**config.mk**
```make
export PLATFORM = asap7
export DESIGN_NAME = chan_mux_seq
export DESIGN_NICKNAME = d
export VERILOG_FILES = /design/src/rtl/chan_mux_seq.sv
export SDC_FILE = /design/constraint.sdc
export NUM_CORES = 1
export LEC_CHECK = 0
export BUFFER_PORTS_ARGS = -buffer_cell BUFx2_ASAP7_75t_R
export CAP_MARGIN = 20
export CORE_MARGIN = 0.5
export CORE_UTILIZATION = 53
export CORNER = TC
export CTS_BUF_LIST = BUFx4_ASAP7_75t_R
export DETAILED_ROUTE_END_ITERATION = 6
export GPL_TIMING_DRIVEN = 1
export PLACE_DENSITY_LB_ADDON = 0.12
export SYNTH_ARGS = -nofsm -noshare
export SYNTH_HDL_FRONTEND = slang
export SYNTH_SLANG_ARGS = --single-unit
```
**constraint.sdc**
```tcl
# times in ps, capacitances in fF
create_clock -name clk -period 320 [get_ports clk]
set_clock_uncertainty 5 [all_clocks]
set_input_delay 64 -clock clk [delete_from_list [all_inputs] [get_ports clk]]
set_output_delay 64 -clock clk [all_outputs]
set_load 1 [all_outputs]
```
**src/rtl/chan_mux_seq.sv**
```systemverilog
// rtl/chan_mux_seq.sv - CHANNELS-to-1 word mux with direct/scan modes and a valid/ready output slot
module chan_mux_seq #(
    parameter  int WIDTH    = 8,
    parameter  int CHANNELS = 8,
    localparam int SEL_W    = $clog2(CHANNELS)
) (
    input  logic                      clk,
    input  logic                      rst,
    input  logic [CHANNELS*WIDTH-1:0] in_data,
    input  logic [SEL_W-1:0]          sel,
    input  logic                      mode,
    input  logic                      load,
    input  logic                      start,
    output logic [WIDTH-1:0]          out_data,
    output logic [SEL_W-1:0]          out_sel,
    output logic                      out_valid,
    input  logic                      out_ready,
    output logic                      sel_err,
    output logic                      busy,
    output logic                      scan_done
);

    typedef enum logic [1:0] {
        IDLE  = 2'd0,
        SCAN  = 2'd1,
        DRAIN = 2'd2
    } state_t;

    // Last legal channel index, and the channel count widened by one bit so that
    // an out-of-range select can be detected even when CHANNELS == 2**SEL_W.
    localparam logic [SEL_W-1:0] LAST_IDX = SEL_W'(CHANNELS - 1);
    localparam logic [SEL_W:0]   CH_LIM   = (SEL_W + 1)'(CHANNELS);

    state_t           state_q;
    logic [SEL_W-1:0] idx_q;
    logic [WIDTH-1:0] out_data_q;
    logic [SEL_W-1:0] out_sel_q;
    logic             out_valid_q;
    logic             sel_err_q;
    logic             scan_done_q;

    logic [WIDTH-1:0] sel_word;
    logic [WIDTH-1:0] idx_word;
    logic             sel_oor;
    logic             slot_free;

    // The slot can take a new word when it is empty or its word leaves this cycle,
    // which lets a capture and a handshake overlap without a bubble.
    assign slot_free = !out_valid_q || out_ready;
    assign sel_oor   = ({1'b0, sel} >= CH_LIM);

    // Candidate words for direct select and scan index; a select that matches no
    // channel leaves the word at zero, which is what an out-of-range capture holds.
    always_comb begin
        sel_word = '0;
        idx_word = '0;
        for (int i = 0; i < CHANNELS; i++) begin
            if (sel == SEL_W'(i)) begin
                sel_word = in_data[i*WIDTH +: WIDTH];
            end
            if (idx_q == SEL_W'(i)) begin
                idx_word = in_data[i*WIDTH +: WIDTH];
            end
        end
    end

    // Mode FSM plus the registered output slot; a capture in the same cycle as a
    // handshake overrides the slot-empty update below it.
    always_ff @(posedge clk) begin
        if (rst) begin
            state_q     <= IDLE;
            idx_q       <= '0;
            out_data_q  <= '0;
            out_sel_q   <= '0;
            out_valid_q <= 1'b0;
            sel_err_q   <= 1'b0;
            scan_done_q <= 1'b0;
        end else begin
            scan_done_q <= 1'b0;
            if (out_valid_q && out_ready) begin
                out_valid_q <= 1'b0;
            end

            case (state_q)
                IDLE: begin
                    if (!mode) begin
                        if (load && slot_free) begin
                            out_data_q  <= sel_word;
                            out_sel_q   <= sel;
                            out_valid_q <= 1'b1;
                            sel_err_q   <= sel_oor;
                        end
                    end else if (start) begin
                        state_q <= SCAN;
                        idx_q   <= '0;
                    end
                end

                SCAN: begin
                    if (slot_free) begin
                        out_data_q  <= idx_word;
                        out_sel_q   <= idx_q;
                        out_valid_q <= 1'b1;
                        sel_err_q   <= 1'b0;
                        if (idx_q == LAST_IDX) begin
                            state_q <= DRAIN;
                        end else begin
                            idx_q <= idx_q + SEL_W'(1);
                        end
                    end
                end

                DRAIN: begin
                    if (out_valid_q && out_ready) begin
                        state_q     <= IDLE;
                        scan_done_q <= 1'b1;
                    end
                end

                default: begin
                    state_q <= IDLE;
                end
            endcase
        end
    end

    assign out_data  = out_data_q;
    assign out_sel   = out_sel_q;
    assign out_valid = out_valid_q;
    assign sel_err   = sel_err_q;
    assign scan_done = scan_done_q;
    assign busy      = (state_q != IDLE);

endmodule

```
==> results of run 1 <==
critical path, stage by stage, from the launching register on:
cell and delay [ps]:
DFFHQNx1 74, INVx1 63, AND2x2 48, AO32x1 32, OR3x1 28, AO32x1 29
routing by layer:
metal,up-vias,track usage (%)
M1,1234,-
M6,0,0
M2,1623,33.5
M7,-,0
M5,0,2.49
M3,363,30.3
M4,56,2.33
worst max-delay path by stage:
| stage | to | slack, ps |
|---|---|---|
| global placement | out_data[1] | 29 |
| global route | out_data[0] | 31 |
| finish | out_data[0] | 36 |
| floorplan | out_data[3] | 82 |
| detailed placement | out_data[1] | 27 |
| CTS | out_data[0] | 39 |
cells by family (layout without fill, tap and decap cells):
| group | count (synthesis) | in the layout |
|---|---|---|
| other | 1 | 1 |
| DFF | 18 | 18 |
| and+or+nand+nor | 93 | 93 |
| buffers and inverters | 46 | 120 |
| AOI/OAI and AO/OA | 135 | 135 |
power by group:
part / switching (mW) / total [mW] / internal, mW / leakage [nW]
Sequential: 0.00396 / 0.0773 / 0.0733 / 4.02
Clock: 0.0243 / 0.0422 / 0.0179 / 0.409
Combinational: 0.0430 / 0.0955 / 0.0525 / 28.2
sequential cells by signal, summed over array words and instances, names as in the netlist:
register / count
idx_q: 3
out_data: 8
out_sel: 3
out_valid: 1
scan_done: 1
state_q: 2
metrics by stage:
stage,setup WS (ps),util [%],instance area (um2),hold slack [ps]
floorplan,81.9,-,32.7,51.4
global placement,28.7,66.9,39.3,53.2
detailed placement,27.3,66.9,39.3,53.4
CTS,39.2,67.5,39.7,34.8
global route,30.6,67.5,39.7,33.8
finish,35.8,67.5,39.7,35.2
Yosys cell counts, drive strengths merged:
cell type | instances | share of area (%)
OA211 | 6 | 2.1
AO32 | 13 | 4.6
AOI21 | 1 | 0.36
OAI21 | 2 | 0.71
TIELO | 1 | 0.13
AND5 | 1 | 0.36
NOR2 | 12 | 3.4
OA21 | 4 | 1.2
NAND2 | 4 | 1.1
AND2 | 51 | 14
AND3 | 14 | 3.7
NAND3 | 1 | 0.49
OR3 | 3 | 0.80
AO22 | 9 | 3.6
AO211 | 8 | 5.7
INV | 23 | 3.3
OR5 | 1 | 0.36
AOI211 | 6 | 3.2
OR2 | 1 | 0.27
DFFHQN | 18 | 16
AO21 | 69 | 18
OR4 | 1 | 0.31
NOR3 | 1 | 0.89
AO221 | 17 | 7.6
BUF | 23 | 6.5
AND4 | 3 | 0.94
final cells by class:
cell class | instances | area [um2]
multi-input combinational | 228 | 24.2
clock inverter | 1 | 0.0583
fill | 371 | 19.1
timing repair buffer | 93 | 7.06
clock buffer | 3 | 0.306
tie | 1 | 0.0437
sequential | 18 | 5.25
tap | 56 | 1.63
inverter | 23 | 1.09
==> flow_summary.toml, run 1 <==
[outcome]
run_status = "complete, no violations"

[logic_synthesis]
ys_types = 34
synth_fa_ha_area_share_pct = 0
synth_comb_area_leader = "compound AO/OA/AOI/OAI gates"
avgSynthCellArea_um2 = 0.112
synth-simple-area-share_pct = 26.4
yosys.area_share.xor_xnor_pct = 0
synth_compound_area_share_pct = 47.6
ys_seq_elements = 18
ys_seq_area_share_pct = 16.0
syn-instance-count = 293
syn-num-nets = 366
netlist_area_um2 = 32.7
yosys_warnings = 1

[floorplanning]
die_w_um = 8.86
core_um2 = 58.8
io_pins = 88
die_y_um = 8.86
dieArea_um2 = 78.5
initial_core_util_pct = 55.7
num_rows = 28

[clock_network]
htreeDepth = 1
cts_buffers = 3
clk_pin_slew_ps = 24
cts-root-buf = "BUFx4"
tritoncts = "done"
clock_path_buffers = 2
cts_setup_buffers = 0
cts.sinks = 18
cts_hold_buffers = 0
cts_resized = 0
insertion_delay_ps = 52

[cells_and_area]
final_cells = 423
final_cell_mix = "BUFx2, AO21x1, AND2x2"
final_common_cell = "BUFx2"
final_net_count = 441
antenna_cells = 0
drive_gt1_share_pct = 46.9
area_growth_pct = 21.2

[routing]
wl_um = 902
via_per_inst = 7.74
dr_wl_m4_um = 127
drc = 0
drt_iter0_markers = 97
postRouteAntennaNets = 0
m3WireLength_um = 437
top_layer = "M5"
wl_per_cell_um = 2.13
vias = 3276
drt-m2-wl_um = 308
dr.pass1.iters = 5

[critical_path]
ff2ff_path_depth = 5
crit_start = "idx_q[2]"
r2r_slack_ps = 36
worstPathRequired_ps = 365
crit_arrival_ps = 330
start_kind = "register"
crit_type = "register to register"
cp-end-kind = "register"
r2r-start = "idx_q[2]"
regToRegEndpoint = "out_data[0]"
worstPathMaxFanout = 19

[pwr]
power.total_mw = 0.215
p_per_area_mw_per_mm2 = 5420
power.leakage_nw = 32.6
ir_drop_mv = 1.98

[global_routing]
gr-total-overflow = 0
grt_pass1_vias = 3092
grt_util_all_layers_pct = 14.3
grt_max_degree = 27
grt_pass1_wl_mm = 1.41

[placement]
place.gp.congestion = 0.580
dp.cells = 419
dpl.hpwl_um = 669
io_buffer_count = 86

[job]
maxCapViolations = 0

[timing]
setup_violations = 0
finalHoldViolCount = 0
fmax_mhz = 3520
finalCritPeriodShare_pct = 88.8
tns_ps = 0
rsz0062_at_grt = "false"
worst_slew_pin_slew_ps = 129
relSlewSlack_pct = 59.5
drv_slew = 0
period_minus_slack_ps = 284

[min_path]
whs_path_depth = 2
hold_path.class = "input pin to register"
min_from = "out_ready"
hold_end = "scan_done"
Note: power is estimated with default switching activity, not from simulation.
==> inputs of run 2 (changes only) <==
--- a/config.mk
+++ b/config.mk
@@ -14,6 +14,7 @@
 export DETAILED_ROUTE_END_ITERATION = 6
 export GPL_TIMING_DRIVEN = 1
 export PLACE_DENSITY_LB_ADDON = 0.12
+export RECOVER_POWER = 25
 export SYNTH_ARGS = -nofsm -noshare
 export SYNTH_HDL_FRONTEND = slang
 export SYNTH_SLANG_ARGS = --single-unit
==> flow_summary.toml, run 2 (synthesis results as in run 1) <==
[routing]
drc = 0
drt_iter0_markers = 83
dr.pass1.iters = 4
wl_um = 905
vias = 3270
wl_per_cell_um = 2.14
via_per_inst = 7.73
postRouteAntennaNets = 0

[global_routing]
grt_pass1_vias = 3092
grt_util_all_layers_pct = 14.3
gr-total-overflow = 0
grt_max_degree = 27
grt_pass1_wl_mm = 1.41

[timing]
worst_slew_pin_slew_ps = 133
drv_slew = 0
fmax_mhz = 3360
period_minus_slack_ps = 298
tns_ps = 0
rsz0062_at_grt = "false"
relSlewSlack_pct = 58.3
finalHoldViolCount = 0
setup_violations = 0
finalCritPeriodShare_pct = 93.1

[critical_path]
start_kind = "register"
critical_path_buf_inv_count = 1
crit_type = "register to register"
crit_arrival_ps = 342
worstPathMaxFanout = 13
r2r_slack_ps = 22
max_stage_delay_ps = 81
crit_family = "compound AO/OA/AOI/OAI gates"
slowest_stage = "DFFHQNx1"
path_cells = "BUFx2 -> NOR3x1 -> AO32x1 -> OR3x1 -> AO21x1 -> AO32x1"
worstPathRequired_ps = 365
cp-end-kind = "register"
cp_common_cell = "AO32x1"

[min_path]
hold_path.class = "input pin to register"

[floorplanning]
die_y_um = 8.86
num_rows = 28
initial_core_util_pct = 55.7
dieArea_um2 = 78.5
io_pins = 88
core_um2 = 58.8
die_w_um = 8.86

[cells_and_area]
final_common_cell = "BUFx2"
final_net_count = 441
largest_reg_flops = 8
drive_gt1_share_pct = 46.3
final_cell_mix = "BUFx2, AO21x1, AND2x2"
antenna_cells = 0
final_util_pct = 67.0
nFillCells = 377
area_growth_pct = 20.4

[placement]
io_buffer_count = 86
dpl.hpwl_um = 669
place.gp.congestion = 0.580

[clock_network]
clk_pin_slew_ps = 23
cts_setup_buffers = 0
insertion_delay_ps = 52
cts_resized = 0
cts.sinks = 18
htreeDepth = 1
cts_hold_buffers = 0
cts-root-buf = "BUFx4"
tritoncts = "done"
cts_buffers = 3
clock_path_buffers = 2

[pwr]
p_per_area_mw_per_mm2 = 5430
power.leakage_nw = 32.1
ir_drop_mv = 1.95

[job]
maxCapViolations = 0

[outcome]
run_status = "complete, no violations"
-- run 2: worst reg2reg max path, delay by kind of cell, from the launching register on --
family,cells,stage delay [ps]
flops,1,81
buf+inv,1,53
compound gates,3,90
simple gates,2,66
-- run 2: area by class of cell --
type / instances / area, um2 / share of cell area, %
multi-input cells: 228 / 24.1 / 61.2
repair buffers: 93 / 6.97 / 17.7
flip-flops and latches: 18 / 5.25 / 13.3
well taps: 56 / 1.63 / 4.14
inverters: 23 / 1.05 / 2.66
clock buffers: 3 / 0.306 / 0.777
clock inverters: 1 / 0.0583 / 0.148
tie cells: 1 / 0.0437 / 0.111
-- run 2: worst paths after layout --
kind              start           to  cells after the start
max            idx_q[1]  out_data[7]                      6
min           out_ready    scan_done                      2
max reg2reg    idx_q[1]  out_data[7]                      6
min reg2reg  out_sel[2]   out_sel[2]                      1
-- run 2: through the flow --
stage | std cells | instance area (um2) | hold WS (ps) | total power [mW] | setup slack (ps)
after global routing | 423 | 39.4 | 33.8 | 0.220 | 18.4
after global placement | 419 | 39.3 | 53.2 | 0.174 | 28.7
final | 423 | 39.4 | 35.6 | 0.214 | 22.1
after detailed placement | 419 | 39.3 | 53.4 | 0.174 | 27.3
after floorplan | 293 | 32.7 | 51.4 | 0.146 | 81.9
after CTS | 423 | 39.7 | 34.8 | 0.214 | 39.2
-- run 2: power breakdown --
part / total, mW / switching (mW) / internal [mW]
clock network: 0.0414 / 0.0236 / 0.0179
logic: 0.0953 / 0.0430 / 0.0524
registers: 0.0771 / 0.00377 / 0.0733
-- run 2: routing by layer --
metal	vias to the layer above	part of all wire, %	routed length, um	global-route usage [%]
M2	1629	36	325	33.5
M1	1235	-	-	-
M3	348	48	436	30.3
M5	0	3.4	31	2.49
M6	0	0	0	0
M4	58	12	111	2.33
M7	-	0	0	0
==> inputs of run 3 (changes only) <==
--- a/config.mk
+++ b/config.mk
@@ -8,7 +8,7 @@
 export BUFFER_PORTS_ARGS = -buffer_cell BUFx2_ASAP7_75t_R
 export CAP_MARGIN = 20
 export CORE_MARGIN = 0.5
-export CORE_UTILIZATION = 53
+export CORE_UTILIZATION = 48
 export CORNER = TC
 export CTS_BUF_LIST = BUFx4_ASAP7_75t_R
 export DETAILED_ROUTE_END_ITERATION = 6
==> constraint.sdc (replaced) <==
# times in ps, capacitances in fF
create_clock -name clk -period 260 [get_ports clk]
set_clock_uncertainty 5 [all_clocks]
set_input_delay 52 -clock clk [delete_from_list [all_inputs] [get_ports clk]]
set_output_delay 52 -clock clk [all_outputs]
set_load 1 [all_outputs]
==> flow_summary.toml, run 3 (synthesis results as in run 1) <==
[pwr]
p_per_area_mw_per_mm2 = 6450
power.leakage_nw = 34.9
power.total_mw = 0.266
ir_drop_mv = 2.06

[clock_network]
cts.sinks = 18
insertion_delay_ps = 52
clock_path_buffers = 2
cts_buffers = 3
cts_resized = 0
clk_pin_slew_ps = 22
cts-root-buf = "BUFx4"
htreeDepth = 1
cts_setup_buffers = 0
cts_hold_buffers = 0
tritoncts = "done"

[timing]
rsz0062_at_grt = "false"
setup_violations = 0
tns_ps = 0
fmax_mhz = 3990
holdWs_ps = 23.6
period_minus_slack_ps = 251
finalHoldViolCount = 0
relSlewSlack_pct = 71.3
drv_slew = 0
finalCritPeriodShare_pct = 96.4
worst_slew_pin_slew_ps = 91.7

[critical_path]
regToRegEndpoint = "out_data[0]"
start_kind = "register"
r2r-start = "idx_q[0]"
max_stage_delay_ps = 66
worstPathMaxFanout = 11
slowest_stage = "DFFHQNx1"
crit_family = "simple AND/OR/NAND/NOR gates"
crit_arrival_ps = 295
critical_path_buf_inv_count = 1
r2r_slack_ps = 9
path_cells = "INVx1 -> AND2x2 -> AO221x1 -> OR3x1 -> AO32x1"
worstPathRequired_ps = 305
crit_type = "register to register"
cp-end-kind = "register"
ff2ff_path_depth = 5

[floorplanning]
core_um2 = 66.5
die_w_um = 9.26
dieArea_um2 = 85.7
die_y_um = 9.26
initial_core_util_pct = 49.2
io_pins = 88
num_rows = 30

[global_routing]
grt_max_degree = 21
grt_util_all_layers_pct = 13.4
grt_pass1_vias = 3098
gr-total-overflow = 0
grt_pass1_wl_mm = 1.47

[cells_and_area]
nFillCells = 417
final_cell_mix = "BUFx2, AO21x1, AND2x2"
largest_reg_flops = 8
design_area_um2 = 41.2
final_common_cell = "BUFx2"
antenna_cells = 0
area_growth_pct = 25.8
drive_gt1_share_pct = 48.6
final_util_pct = 61.9
final_net_count = 456

[routing]
dr.pass1.iters = 5
drc = 0
vias = 3365
postRouteAntennaNets = 0
wl_per_cell_um = 2.11
via_per_inst = 7.63
wl_um = 931
drt_iter0_markers = 64

[min_path]
min_from = "out_ready"
hold_end = "scan_done"
hold_path.class = "input pin to register"
whs_path_depth = 2

[job]
maxCapViolations = 0

[placement]
placed_cell_area_um2 = 40.9
dpl.hpwl_um = 732
place.gp.congestion = 0.623
io_buffer_count = 86

[outcome]
run_status = "complete, no violations"
[run 3: changes by cell type in the layout (fill, tap and decap cells not counted)]
| cell | delta |
|---|---|
| BUFx2 | -2 |
| BUFx3 | +13 |
| BUFx6f | +4 |
| INVx2 | -1 |
| NOR3x1 | -1 |
| NOR3x2 | +1 |
[run 3: worst max-delay path by stage]
| stage | startpoint | to | slack, ps | cells past startpoint |
|---|---|---|---|---|
| after global routing | state_q[0] | out_data[3] | 3 | 5 |
| after global placement | sel[1] | out_data[0] | 14 | 7 |
| after floorplan | idx_q[2] | out_data[3] | 22 | 6 |
| final | idx_q[0] | out_data[0] | 9 | 5 |
| after detailed placement | idx_q[0] | out_data[3] | 8 | 6 |
| after CTS | idx_q[0] | out_data[0] | 10 | 6 |
[run 3: power by group]
part / total [mW] / switching (mW) / leakage (nW) / internal [mW]
registers: 0.0949 / 0.00465 / 4.02 / 0.0902
clock network: 0.0491 / 0.0280 / 0.358 / 0.0211
logic: 0.122 / 0.0535 / 30.5 / 0.0683
total: 0.266 / 0.0861 / 34.9 / 0.180
[run 3: layer usage]
metal	track usage [%]	wire, um
M6	0	0
M5	1.97	29
M3	27.8	452
M2	31.3	335
M4	3.27	114
M7	0	0
[run 3: metrics by stage]
step | setup WS [ps] | instances
detailed placement | 7.88 | 438
global route | 3.21 | 441
floorplan | 21.9 | 293
global placement | 13.6 | 438
CTS | 10.3 | 441
finish | 9.43 | 441
[run 3: final cells by class]
cell class	count	area, um2	share of cell area [%]
multi-input combinational	228	24.2	58.9
timing repair buffer	108	8.54	20.8
sequential	18	5.25	12.7
tap	60	1.75	4.25
inverter	23	1.05	2.55
clock buffer	3	0.306	0.744
tie	1	0.0437	0.106
